## config.mk

```make
export PLATFORM = asap7
export DESIGN_NAME = serial_mag_cmp_ctrl
export DESIGN_NICKNAME = d
export VERILOG_FILES = /design/src/rtl/serial_mag_cmp_ctrl.sv
export SDC_FILE = /design/constraint.sdc
export NUM_CORES = 1
export LEC_CHECK = 0
export BUFFER_PORTS_ARGS = -buffer_cell BUFx2_ASAP7_75t_R
export CORE_ASPECT_RATIO = 1.5
export CORE_MARGIN = 0.75
export CORE_UTILIZATION = 59
export CORNER = BC
export DETAILED_ROUTE_END_ITERATION = 16
export GPL_TIMING_DRIVEN = 0
export PLACE_DENSITY = 0.88
export SLEW_MARGIN = 20
export SYNTH_ARGS = -nofsm -noshare
export SYNTH_HDL_FRONTEND = slang
export SYNTH_SLANG_ARGS = --single-unit
```

## constraint.sdc

```tcl
# times in ps, capacitances in fF
create_clock -name clk -period 225 [get_ports clk]
set_clock_uncertainty 10 [all_clocks]
set_input_delay 11.25 -clock clk [delete_from_list [all_inputs] [get_ports clk]]
set_output_delay 11.25 -clock clk [all_outputs]
set_load 0.5 [all_outputs]
```

## src/rtl/serial_mag_cmp_ctrl.sv

```systemverilog
// serial_mag_cmp_ctrl: low-area unsigned magnitude comparator.
// Steps a 2-bit greater-than/equal slice over the latched operands, MSB
// first, one slice per clock, and returns a one-hot agtb/aeqb/altb result
// with a single-cycle done pulse.
//
// WIDTH must be even and at least 2; the slice count is WIDTH/2.
//
// Build option:
//   SERIAL_CMP_EARLY_EXIT_EN - when defined, the first unequal slice ends
//   the compare. When undefined, every compare takes WIDTH/2 RUN cycles.
//   The results are the same in both builds; only the latency differs.
module serial_mag_cmp_ctrl #(
  parameter int WIDTH = 8
) (
  input  logic             clk,
  input  logic             reset,
  input  logic             start,
  input  logic [WIDTH-1:0] a,
  input  logic [WIDTH-1:0] b,
  output logic             busy,
  output logic             done,
  output logic             agtb,
  output logic             aeqb,
  output logic             altb
);

  localparam int K  = WIDTH / 2;
  localparam int CW = (K > 1) ? $clog2(K) : 1;

  typedef enum logic [1:0] {
    IDLE = 2'd0,
    RUN  = 2'd1,
    DONE = 2'd2
  } state_t;

  state_t           state;
  state_t           state_nxt;
  logic [WIDTH-1:0] sh_a;
  logic [WIDTH-1:0] sh_b;
  logic [CW-1:0]    cnt;
  logic             decided;

  logic [1:0]       sa;
  logic [1:0]       sb;
  logic             slice_gt;
  logic             slice_eq;
  logic             slice_lt;
  logic             accept;
  logic             last_slice;
  logic             leave_run;

  // Current slice is always the top two bits of the shift registers.
  assign sa = sh_a[WIDTH-1 -: 2];
  assign sb = sh_b[WIDTH-1 -: 2];

  assign slice_gt = (sa[0] & ~sb[1] & ~sb[0]) |
                    (sa[1] & ~sb[1]) |
                    (sa[1] & sa[0] & ~sb[0]);
  assign slice_eq = (sa == sb);
  assign slice_lt = ~slice_gt & ~slice_eq;

  // A start is honoured whenever no compare is in flight, including the DONE
  // cycle, so back-to-back compares need no idle gap.
  assign accept     = start && (state != RUN);
  assign last_slice = (cnt == '0);

`ifdef SERIAL_CMP_EARLY_EXIT_EN
  // The first differing slice settles the answer, so stop right there.
  assign leave_run = last_slice || (!decided && !slice_eq);
`else
  // Constant latency: always walk every slice.
  assign leave_run = last_slice;
`endif

  assign busy = (state == RUN);
  assign done = (state == DONE);

  // State register.
  always_ff @(posedge clk) begin
    if (reset) begin
      state <= IDLE;
    end else begin
      state <= state_nxt;
    end
  end

  // Next-state decode.
  always_comb begin
    // NOTE: give every combinational output a default before any branch so
    // that no path leaves it unassigned and a latch gets inferred.
    state_nxt = state;
    unique case (state)
      IDLE:    if (start) state_nxt = RUN;
      RUN:     if (leave_run) state_nxt = DONE;
      DONE:    state_nxt = start ? RUN : IDLE;
      default: state_nxt = IDLE;
    endcase
  end

  // Operand shifting, slice counting and result capture.
  always_ff @(posedge clk) begin
    // NOTE: every register here is updated with <= so all of them see the
    // values from before this edge, regardless of statement order.
    if (reset) begin
      sh_a    <= '0;
      sh_b    <= '0;
      cnt     <= '0;
      decided <= 1'b0;
      agtb    <= 1'b0;
      aeqb    <= 1'b0;
      altb    <= 1'b0;
    end else if (accept) begin
      sh_a    <= a;
      sh_b    <= b;
      cnt     <= CW'(K - 1);
      decided <= 1'b0;
      agtb    <= 1'b0;
      aeqb    <= 1'b0;
      altb    <= 1'b0;
    end else if (state == RUN) begin
      sh_a <= sh_a << 2;
      sh_b <= sh_b << 2;
      cnt  <= cnt - CW'(1);
      // Only the most significant difference decides; later slices are
      // ignored once decided is set.
      if (!decided && !slice_eq) begin
        agtb    <= slice_gt;
        altb    <= slice_lt;
        decided <= 1'b1;
      end
      // Equal only if the final slice matches and nothing differed before.
      if (leave_run && !decided && slice_eq) begin
        aeqb <= 1'b1;
      end
    end
  end

endmodule

```

# Word-level counts from Yosys, hierarchy flattened
# Cells that the tools add are included.
# word_totals
register_bits	24
mem_count	0
ramBits	0
latch_bits	0
mem_bits_ro	0
inputBits	19
# op_classes
n_shift	0
bitwise	12
n_lt_le_gt_ge	0
addsub	1
reduce_logical	13
n_div	0
eq_ne	6
mux	10
multipliers	0
# op_table
operator	n
$mux 8	4
$mux 2	4
$and 1x1->1	6
$pmux 2 s3	1
$reduce_and 2->1	3
$logic_and 1x1->1	4
$logic_not 2->1	2
$ne 2x1->1 const B	2
$not 1->1	4
$eq 2x1->1 const B	1
$eq 2x2->1	1
$eq 2x2->1 const B	1
$logic_not 1->1	2
$ne 2x2->1 const B	1
$or 1x1->1	2
$reduce_bool 2->1	1
$reduce_or 2->1	1
$sub 2x1->2 const B	1
$mux 1	1

# Logic depth before layout (Yosys ltp)
# Gate-level depths: netlist of run 1.
# logic_depth
ltp_word	7
ltp_mapped	6

# Least setup slack after synthesis of run 1
# OpenSTA, ideal clock, no wires.
# synth_path
kind	flip-flop to flip-flop
startpoint	register state[0]
endpoint	register cnt[1]
path_buffers	1
path_slack_ps	77.6
setup_time_ps	15.1
stages_incl_launch_ff	7
arrival_time_ps	122.3
cell_sequence	DFFHQNx1 > INVx3 > NAND2x2 > INVx5 > BUFx12f > OA211x2 > OA21x2
# synth_between
elab_chain_cells	3
word_cells_on_any_way	5
# synth_rtl
item	line_no	rtl
start: declaration	36	state_t state;
start signal: assignment	83	state <= state_nxt;
$ne 2x1->1	64	assign accept = start && (state != RUN);
$logic_and 1x1->1	64	
$mux 2 or $reduce_bool 2->1 (tied branches)	n/a	
end signal: assignment	115	cnt <= CW'(K - 1);
end signal: assignment	123	cnt <= cnt - CW'(1);
end: declaration	40	logic [CW-1:0] cnt;
# Several ways; a longest one is shown, not always the timed one.
# A chain may end at the register's enable or synchronous reset.

# Worst setup path in the final report of run 1
# layout_path
startpoint	register state[0]
endpoint	output busy
# layout_between
elab_chain_cells	1
# layout_rtl
item	line_no	rtl
$eq 2x1->1	75	assign busy = (state == RUN);
end: declaration	20	output logic busy,
# Every way passes these cells.

==> results of run 1 <==
## routing by layer
metal | vias to the layer above | track usage
M1 | 519 | -
M4 | 16 | 0.02770
M6 | 0 | 0
M5 | 0 | 0.03470
M7 | - | 0
M3 | 59 | 0.2109
M2 | 703 | 0.1517
## registers in the layout (all words and copies together) (netlist names)
signal   cells
sh_a         8
sh_b         8
cnt          2
state        2
aeqb         1
agtb         1
altb         1
decided      1
## kinds of logic after synthesis
logic type	synth area share
simple gates	0.1819
xor+xnor	0.01844
flops	0.4023
compound gates	0.3068
buf+inv	0.09053
## report_power, final
part           internal, W  switching, W  total (W)
Sequential        0.000178     0.0000132   0.000192
Clock            0.0000184     0.0000492  0.0000676
Combinational    0.0000560     0.0000428  0.0000988
## worst paths after layout
path         startpoint       to  slack, ps  cells past startpoint
max            state[0]     busy         29                      6
min               start  sh_a[3]          2                      3
max reg2reg    state[0]  sh_a[7]         62                      5
min reg2reg        aeqb     aeqb         30                      1
## cell usage in the layout (no fill, tap or decap), types with 2 or more instances in the layout
| cell | netlist | final |
|---|---|---|
| OA211x2 | 17 | 17 |
| DFFHQNx1 | 24 | 24 |
| AOI211x1 | 12 | 12 |
| AND2x2 | 4 | 4 |
| BUFx2 | 3 | 52 |
| AO32x1 | 2 | 2 |
| AO22x1 | 2 | 2 |
| OA21x2 | 2 | 2 |
| BUFx12f | 2 | 2 |
| INVx1 | 9 | 9 |
| XNOR2x2 | 2 | 2 |
| AND4x2 | 3 | 3 |
| NAND2x1 | 19 | 19 |
## Yosys cell counts
| library cell | instances | share of area |
|---|---|---|
| AND2x2 | 4 | 0.020 |
| AND3x1 | 1 | 0.0050 |
| AND4x2 | 3 | 0.020 |
| AO21x1 | 1 | 0.0050 |
| AO22x1 | 2 | 0.015 |
| AO32x1 | 2 | 0.013 |
| AOI211x1 | 12 | 0.12 |
| AOI21x1 | 1 | 0.0067 |
| AOI221x1 | 1 | 0.012 |
| BUFx12f | 2 | 0.030 |
| BUFx2 | 3 | 0.013 |
| BUFx3 | 1 | 0.0050 |
| BUFx4f | 1 | 0.0067 |
| DFFHQNx1 | 24 | 0.40 |
| INVx1 | 9 | 0.023 |
| INVx2 | 1 | 0.0034 |
| INVx3 | 1 | 0.0042 |
| INVx5 | 1 | 0.0059 |
| NAND2x1 | 19 | 0.096 |
| NAND2x2 | 1 | 0.0084 |
| NAND3x1 | 1 | 0.0092 |
| OA211x2 | 17 | 0.11 |
| OA21x2 | 2 | 0.012 |
| OAI22x1 | 1 | 0.0084 |
| OR2x2 | 1 | 0.0050 |
| OR3x1 | 1 | 0.0050 |
| OR3x4 | 1 | 0.0075 |
| OR4x1 | 1 | 0.0059 |
| XNOR2x2 | 2 | 0.018 |
## through the flow
step,worst slack (ps),power (W),cell area (sq um)
2_1_floorplan,77.63,0.0002691,17.39
3_3_place_gp,71.45,0.0002843,20.40
3_5_place_dp,68.73,0.0002862,20.40
4_1_cts,31.96,0.0003566,22.37
5_1_grt,22.16,0.0003664,22.37
6_report,28.95,0.0003581,22.37
## area by class of cell
| type | count | area [sq um] | area share |
|---|---|---|---|
| multi-input combinational | 74 | 8.821 | 0.3944 |
| sequential | 24 | 6.998 | 0.3129 |
| timing repair buffer | 46 | 3.353 | 0.1499 |
| tap | 48 | 1.400 | 0.06258 |
| buffer | 7 | 0.9477 | 0.04237 |
| inverter | 12 | 0.6269 | 0.02803 |
| clock buffer | 3 | 0.2187 | 0.009778 |
## what timing repair did
action / CTS / global route
setup endpoints to repair: 0 / 0
setup buffers: 0 / 0
hold endpoints to repair: 18 / 0
hold buffers: 24 / 0
gates resized for setup: 0 / 0
## worst register-to-register path: cells and delay by family (launching register included)
kind	cells	stage delay [ps]
flops	1	51
compound gates	2	42
buf+inv	2	35
simple gates	1	13
==> flow_summary.json, run 1 <==
{
  "routed_wirelength_microns": 324,
  "cpLargestDelayFamily": "buffers and inverters",
  "drc_errors": 0,
  "ios": 24,
  "clock_latency_ps": 36,
  "yosysWarningCount": 1,
  "die_height_microns": 8.150,
  "syn-num-nets": 136,
  "cellPowerDensity_nw_per_um2": 16010,
  "fillers": 134,
  "num_vias": 1297,
  "grt_overflow": 0,
  "synth_area_sq_um": 17.39,
  "area_growth_pct": 28.58,
  "synthCells": 117,
  "grtUsageTotal": 0.08913,
  "rows": 24,
  "cp_common_cell": "BUFx12f",
  "wire_per_inst_microns": 1.514,
  "grt_pass1_wl_microns": 542,
  "diodes": 0,
  "postRouteAntennaNets": 0,
  "max_freq_mhz": 5101,
  "avgSynthCellArea_sq_um": 0.1487,
  "htree_levels": 1,
  "slew_headroom": 0.8692,
  "cp-start-kind": "flop",
  "ys_ff_latch": 24,
  "max-cap-violations": 0,
  "status": "complete, no violations",
  "cpPeakStageDelay_ps": 52,
  "rsz0062_at_grt": "no",
  "setup_viol": 0,
  "place_congestion": 0.4930,
  "drive_above_1_share": 0.5422,
  "dr.pass1.iters": 3,
  "port_buffers": 22,
  "critPathBufInv": 5,
  "viasPerCell": 6.061,
  "drv_slew": 0,
  "clkTransAtPathRegs_ps": 29,
  "fin_cells": 214,
  "fin_nets": 187,
  "dieWidth_microns": 5.933,
  "cp_data_required_time_ps": 204,
  "period_share": 0.8713,
  "synth_cell_type_count": 29,
  "maxUsedRoutingLayer": "M5",
  "start_util": 0.6137,
  "dieArea_sq_um": 48.35,
  "core_area_sq_um": 28.34,
  "hp-class": "input pin to flop",
  "final_core_util": 0.7891,
  "ys_seq_area_frac": 0.4023,
  "critical_path_arrival_ps": 175,
  "hpwl_microns": 231.9,
  "fin_tns_setup_ps": 0,
  "hold_slack_ps": 1.700,
  "m2_length_microns": 108,
  "finalHoldViolations": 0,
  "cts_made_buffers": 3,
  "period_minus_slack_ps": 196.0,
  "critPathKind": "flop to output pin",
  "cts_max_path_buffers": 2,
  "wl_m3_microns": 186,
  "drtIter0Drc": 8,
  "dr_wl_m4_microns": 20,
  "endpoint_kind": "output pin",
  "cp_slowest_cell": "DFFHQNx1",
  "grt_max_degree": 13,
  "numPlacedInstances": 187,
  "cts_tree": "built",
  "leakage_nw": 12.28,
  "crit_fanout": 10,
  "cts_num_sinks": 24,
  "grt_pass1_vias": 1358,
  "tightestPinTransition_ps": 41.85,
  "root_buffer": "BUFx2",
  "worstPathCellList": "INVx3 > NAND2x2 > INVx5 > BUFx12f > BUFx12f > BUFx2",
  "ir_worst_vdd_mv": 4.702
}
(Power assumes the default switching activity.)
==> run 2, diff against run 1 <==
--- a/config.mk
+++ b/config.mk
@@ -6,7 +6,6 @@
 export NUM_CORES = 1
 export LEC_CHECK = 0
 export BUFFER_PORTS_ARGS = -buffer_cell BUFx2_ASAP7_75t_R
-export CORE_ASPECT_RATIO = 1.5
 export CORE_MARGIN = 0.75
 export CORE_UTILIZATION = 59
 export CORNER = BC
==> run 2 against run 1 <==
  * Design area fell by 1.6%
  * Die area fell by 0.71%
  * Hold slack lost 0.98 ps
  * Final cell count is 5.1% lower
  * Via count is 1.4% lower
  * Sequential power about the same
  * Largest cell class unchanged
  * Largest power group unchanged
==> flow_summary.json, run 2 (synthesized netlist as in run 1, its figures left out) <==
{
  "status": "complete, no violations",
  "setup_viol": 0,
  "slew_headroom": 0.8667,
  "intPower_w": 0.0002525,
  "ff2ff_path_depth": 5,
  "ir_worst_vdd_mv": 7.716,
  "cts_made_buffers": 3,
  "htree_levels": 1,
  "power_frac_clock": 0.185,
  "num_vias": 1279,
  "finalHoldViolations": 0,
  "root_buffer": "BUFx2",
  "start_util": 0.6279,
  "drtIter0Drc": 19,
  "fin_nets": 186,
  "dr_wl_m4_microns": 26,
  "period_minus_slack_ps": 192.4,
  "core_area_sq_um": 27.70,
  "post_dp_cell_area_sq_um": 20.11,
  "r2r_slack_ps": 68,
  "viasPerCell": 6.300,
  "clkTransAtPathRegs_ps": 30,
  "cts_tree": "built",
  "routed_wirelength_microns": 313,
  "drive_above_1_share": 0.5394,
  "hp-class": "input pin to flop",
  "port_buffers": 22,
  "r2r-start": "state[0]",
  "cp_data_required_time_ps": 204,
  "fillers": 127,
  "place_congestion": 0.4937,
  "period_share": 0.8549,
  "dr.pass1.iters": 2,
  "cp-start-kind": "flop",
  "cellPowerDensity_nw_per_um2": 16160,
  "grtUsageTotal": 0.08539,
  "power_frac_seq": 0.538,
  "grt_pass1_wl_microns": 535,
  "critical_path_arrival_ps": 171,
  "swShare": 0.2897,
  "dieArea_sq_um": 48.01,
  "startpoint": "state[0]",
  "final_common_cell": "BUFx2",
  "critPathKind": "flop to output pin",
  "hpwl_microns": 213.6,
  "m2_length_microns": 115,
  "wl_m3_microns": 159,
  "diodes": 0,
  "leakage_nw": 12.24,
  "ctsResizeCount": 0,
  "cts_max_path_buffers": 2,
  "crit_end": "busy",
  "power.switching_w": 0.0001030,
  "tightestPinTransition_ps": 42.65,
  "crit_fanout": 10,
  "r2r-end": "sh_b[2]",
  "grt_overflow": 0,
  "rows": 19,
  "endpoint_kind": "output pin",
  "dieWidth_microns": 6.929,
  "max_freq_mhz": 5199,
  "drc_errors": 0,
  "final_area_sq_um": 22.00,
  "combPwrFrac": 0.277,
  "drv_slew": 0,
  "max-cap-violations": 0,
  "grt_max_degree": 13,
  "clock_latency_ps": 36,
  "fin_tns_setup_ps": 0,
  "die_height_microns": 6.929,
  "grt_pass1_vias": 1286,
  "wire_per_inst_microns": 1.542,
  "postRouteAntennaNets": 0,
  "area_growth_pct": 26.49,
  "rsz0062_at_grt": "no",
  "ios": 24,
  "cts_num_sinks": 24,
  "layout_common_cells": "BUFx2, DFFHQNx1, NAND2x1",
  "largestRegisters": "sh_a (8), sh_b (8)"
}
-- run 2: what timing repair did --
action | 4_1_cts | 5_1_grt
endpoints found under the hold margin | 18 | 0
setup buffers | 0 | 0
hold buffers | 23 | 0
-- run 2: worst min-delay path by stage --
stage / start / to / slack (ps) / cells past startpoint
2_1_floorplan: reset / sh_a[2] / -3 / 1
3_3_place_gp: reset / sh_a[2] / 15 / 2
3_5_place_dp: reset / sh_b[6] / 15 / 2
4_1_cts: reset / aeqb / 0.8 / 4
5_1_grt: start / sh_b[3] / 0.8 / 4
6_report: start / sh_b[3] / 0.7 / 4
-- run 2: per-layer routing --
layer	GRT usage	vias up	part of all wire
M3	0.1814	72	0.51
M4	0.01813	16	0.083
M5	0.03571	0	0.035
M2	0.1789	674	0.37
M7	0	-	0
M1	-	517	-
M6	0	0	0
-- run 2: worst max-delay path, stage by stage, from the launching register on --
cell and delay, ps:
DFFHQNx1 51, INVx3 8, NAND2x2 16, INVx5 10, BUFx12f 16, BUFx12f 16, BUFx2 14
-- run 2: cell type report --
type	instances	area [sq um]	area share
multi-input combinational	74	8.821	0.4009
sequential	24	6.998	0.3181
timing repair buffer	45	3.281	0.1491
tap	38	1.108	0.05036
buffer	7	0.9477	0.04307
inverter	12	0.6269	0.02850
clock buffer	3	0.2187	0.009940
-- run 2: per-stage QoR --
stage / cells / utilization / setup slack [ps] / power, W / hold slack, ps
final: 203 / 0.7942 / 32.65 / 0.0003555 / 0.7164
after detailed placement: 177 / 0.7258 / 71.02 / 0.0002858 / 15.37
after global placement: 177 / 0.7258 / 72.28 / 0.0002845 / 14.82
after global routing: 203 / 0.7942 / 23.59 / 0.0003659 / 0.7951
after CTS: 203 / 0.7942 / 34.08 / 0.0003547 / 0.8145
after floorplan: 117 / - / 77.63 / 0.0002691 / -3.485
-- run 2: power by group through the flow --
stage                     combinational [W]  clock [W]  sequential (W)
after global routing               0.000103  0.0000706        0.000192
after CTS                         0.0000980  0.0000654        0.000191
after floorplan                   0.0000733          0        0.000196
after detailed placement          0.0000884          0        0.000197
final                             0.0000983  0.0000658        0.000191
after global placement            0.0000874          0        0.000197
==> run 3, diff against run 2 <==
--- a/config.mk
+++ b/config.mk
@@ -7,11 +7,11 @@
 export LEC_CHECK = 0
 export BUFFER_PORTS_ARGS = -buffer_cell BUFx2_ASAP7_75t_R
 export CORE_MARGIN = 0.75
-export CORE_UTILIZATION = 59
+export CORE_UTILIZATION = 47
 export CORNER = BC
 export DETAILED_ROUTE_END_ITERATION = 16
 export GPL_TIMING_DRIVEN = 0
-export PLACE_DENSITY = 0.88
+export PLACE_DENSITY = 0.76
 export SLEW_MARGIN = 20
 export SYNTH_ARGS = -nofsm -noshare
 export SYNTH_HDL_FRONTEND = slang
==> constraint.sdc (replaced) <==
# times in ps, capacitances in fF
create_clock -name clk -period 162 [get_ports clk]
set_clock_uncertainty 10 [all_clocks]
set_input_delay 8.1 -clock clk [delete_from_list [all_inputs] [get_ports clk]]
set_output_delay 8.1 -clock clk [all_outputs]
set_load 0.5 [all_outputs]
==> run 3 against run 2 <==
  * The flow now finishes with violations (negative hold slack)
  * Utilization down 12 points
  * Final cell count up 14%
  * Clock power up 53%
  * Power up 48%
  * Non-clock buffer count up 21
  * Register-to-register slack worse by 63 ps
  * Design area up 9.3%
  * Count of clock-buffer cells in the layout unchanged
  * Combinational power up 61%
  * Sequential share of layout area down 2.6 points
  * Flip-flop and latch count unchanged
  * Critical path type unchanged
  * Largest cell class unchanged
==> flow_summary.json, run 3 (synthesized netlist as in run 1, its figures left out) <==
{
  "max_freq_mhz": 6332,
  "worstPathCellList": "INVx3 > NAND2x2 > INVx5 > BUFx12f > BUFx6f",
  "power_frac_seq": 0.506,
  "maxUsedRoutingLayer": "M5",
  "cts_made_buffers": 3,
  "critPathKind": "flop to output pin",
  "critical_path_arrival_ps": 140,
  "period_share": 0.9749,
  "status": "complete, but fails checks",
  "max-cap-violations": 0,
  "m2_length_microns": 118,
  "grt_max_degree": 15,
  "cp_slowest_cell": "DFFHQNx1",
  "cts_max_path_buffers": 2,
  "fin_nets": 207,
  "rsz0062_at_grt": "yes",
  "hold_slack_ps": -0.2697,
  "finalHoldViolations": 1,
  "fin_ws_ps": 4.072,
  "drtIter0Drc": 28,
  "area_growth_pct": 38.22,
  "dieWidth_microns": 7.583,
  "period_minus_slack_ps": 157.9,
  "viasPerCell": 6.004,
  "wire_per_inst_microns": 1.459,
  "postRouteAntennaNets": 0,
  "drc_errors": 0,
  "ir_worst_vdd_mv": 6.334,
  "core_area_sq_um": 35.93,
  "routed_wirelength_microns": 337,
  "swShare": 0.2936,
  "hpwl_microns": 220.5,
  "ios": 24,
  "dr.pass1.iters": 2,
  "die_height_microns": 7.583,
  "grtUsageTotal": 0.07585,
  "final_core_util": 0.6692,
  "largestRegisters": "sh_a (8), sh_b (8)",
  "root_buffer": "BUFx2",
  "slew_headroom": 0.8666,
  "grt_pass1_vias": 1394,
  "htree_levels": 1,
  "place_congestion": 0.4813,
  "cts_num_sinks": 24,
  "cp-start-kind": "flop",
  "dieArea_sq_um": 57.50,
  "clock_latency_ps": 36,
  "power_frac_clock": 0.192,
  "tightestPinTransition_ps": 42.67,
  "seq_area_sq_um": 7.013,
  "cp_data_required_time_ps": 144,
  "rows": 22,
  "grt_pass1_wl_microns": 563,
  "port_buffers": 22,
  "final_common_cell": "BUFx2",
  "clkTransAtPathRegs_ps": 32,
  "fin_cells": 231,
  "failed_checks": "negative hold slack",
  "crit_fanout": 5,
  "cts_tree": "built",
  "intPower_w": 0.0003705,
  "diodes": 0,
  "combPwrFrac": 0.302,
  "endpoint_kind": "output pin",
  "start_util": 0.4842,
  "grt_overflow": 0,
  "hp-class": "input pin to flop",
  "num_vias": 1387,
  "wl_m3_microns": 188,
  "setup_viol": 0,
  "multi_input_comb_area_sq_um": 8.821,
  "numPlacedInstances": 183,
  "power.switching_w": 0.0001540,
  "drive_above_1_share": 0.5989,
  "cpPeakStageDelay_ps": 48,
  "fillers": 170,
  "cellPowerDensity_nw_per_um2": 21820,
  "leakage_nw": 13.92,
  "dp_slack_ps": 7.770,
  "drv_slew": 0,
  "layout_common_cells": "BUFx2, DFFHQNx1, NAND2x1",
  "dr_wl_m4_microns": 23
}
==> run 3: cell count changes in the layout (fill, tap and decap cells not counted), sizes merged <==
cell and change:
INV +1, BUF +21
==> run 3: repair_timing <==
action / in CTS / in global routing
gates resized for setup: 2 / 5
hold buffers: 36 / 0
endpoints found under the hold margin: 21 / 0
pin swaps: 1 / 0
setup buffers: 4 / 5
setup endpoints to repair: 1 / 13
==> run 3: per-stage QoR <==
step | power, W | setup TNS (ps) | cell area (sq um) | hold WS, ps
3_5_place_dp | 0.0003976 | 0 | 20.28 | 11.78
4_1_cts | 0.0005119 | -0.2480 | 23.37 | 0.1414
5_1_grt | 0.0005401 | -6.099 | 24.04 | -0.1290
2_1_floorplan | 0.0003738 | 0 | 17.39 | -6.635
3_3_place_gp | 0.0003959 | 0 | 20.28 | 11.76
6_report | 0.0005246 | 0 | 24.04 | -0.2697
==> run 3: final timing paths <==
check	from	to	slack (ps)	cells past startpoint
min	b[5]	sh_b[5]	-0.3	5
max reg2reg	state[0]	sh_a[4]	4	6
max	state[0]	busy	4	5
min reg2reg	sh_a[2]	sh_a[4]	28	1
==> run 3: power by group through the flow <==
stage	registers (W)	logic [W]	clock network, W
4_1_cts	0.000265	0.000147	0.0000997
3_5_place_dp	0.000274	0.000124	0
3_3_place_gp	0.000274	0.000122	0
2_1_floorplan	0.000272	0.000102	0
5_1_grt	0.000267	0.000165	0.000108
6_report	0.000266	0.000158	0.000101
==> run 3: area by class of cell <==
class,instances,area share
clock buffer,3,0.009096
buffer,6,0.03578
multi-input combinational,74,0.3669
inverter,12,0.02608
sequential,24,0.2917
tap,44,0.05337
clock inverter,1,0.003032
timing repair buffer,67,0.2141
==> run 3: worst max-delay path: cells and delay by family (launching register included) <==
kind | cells | cell delay, ps
DFF | 1 | 48
and+or+nand+nor | 1 | 14
buffers and inverters | 4 | 39
==> run 3: layer usage <==
layer	vias up	global-route usage
M1	560	-
M2	729	0.1437
M3	79	0.1815
M4	19	0.01593
M5	0	0.02067
M6	0	0
M7	-	0
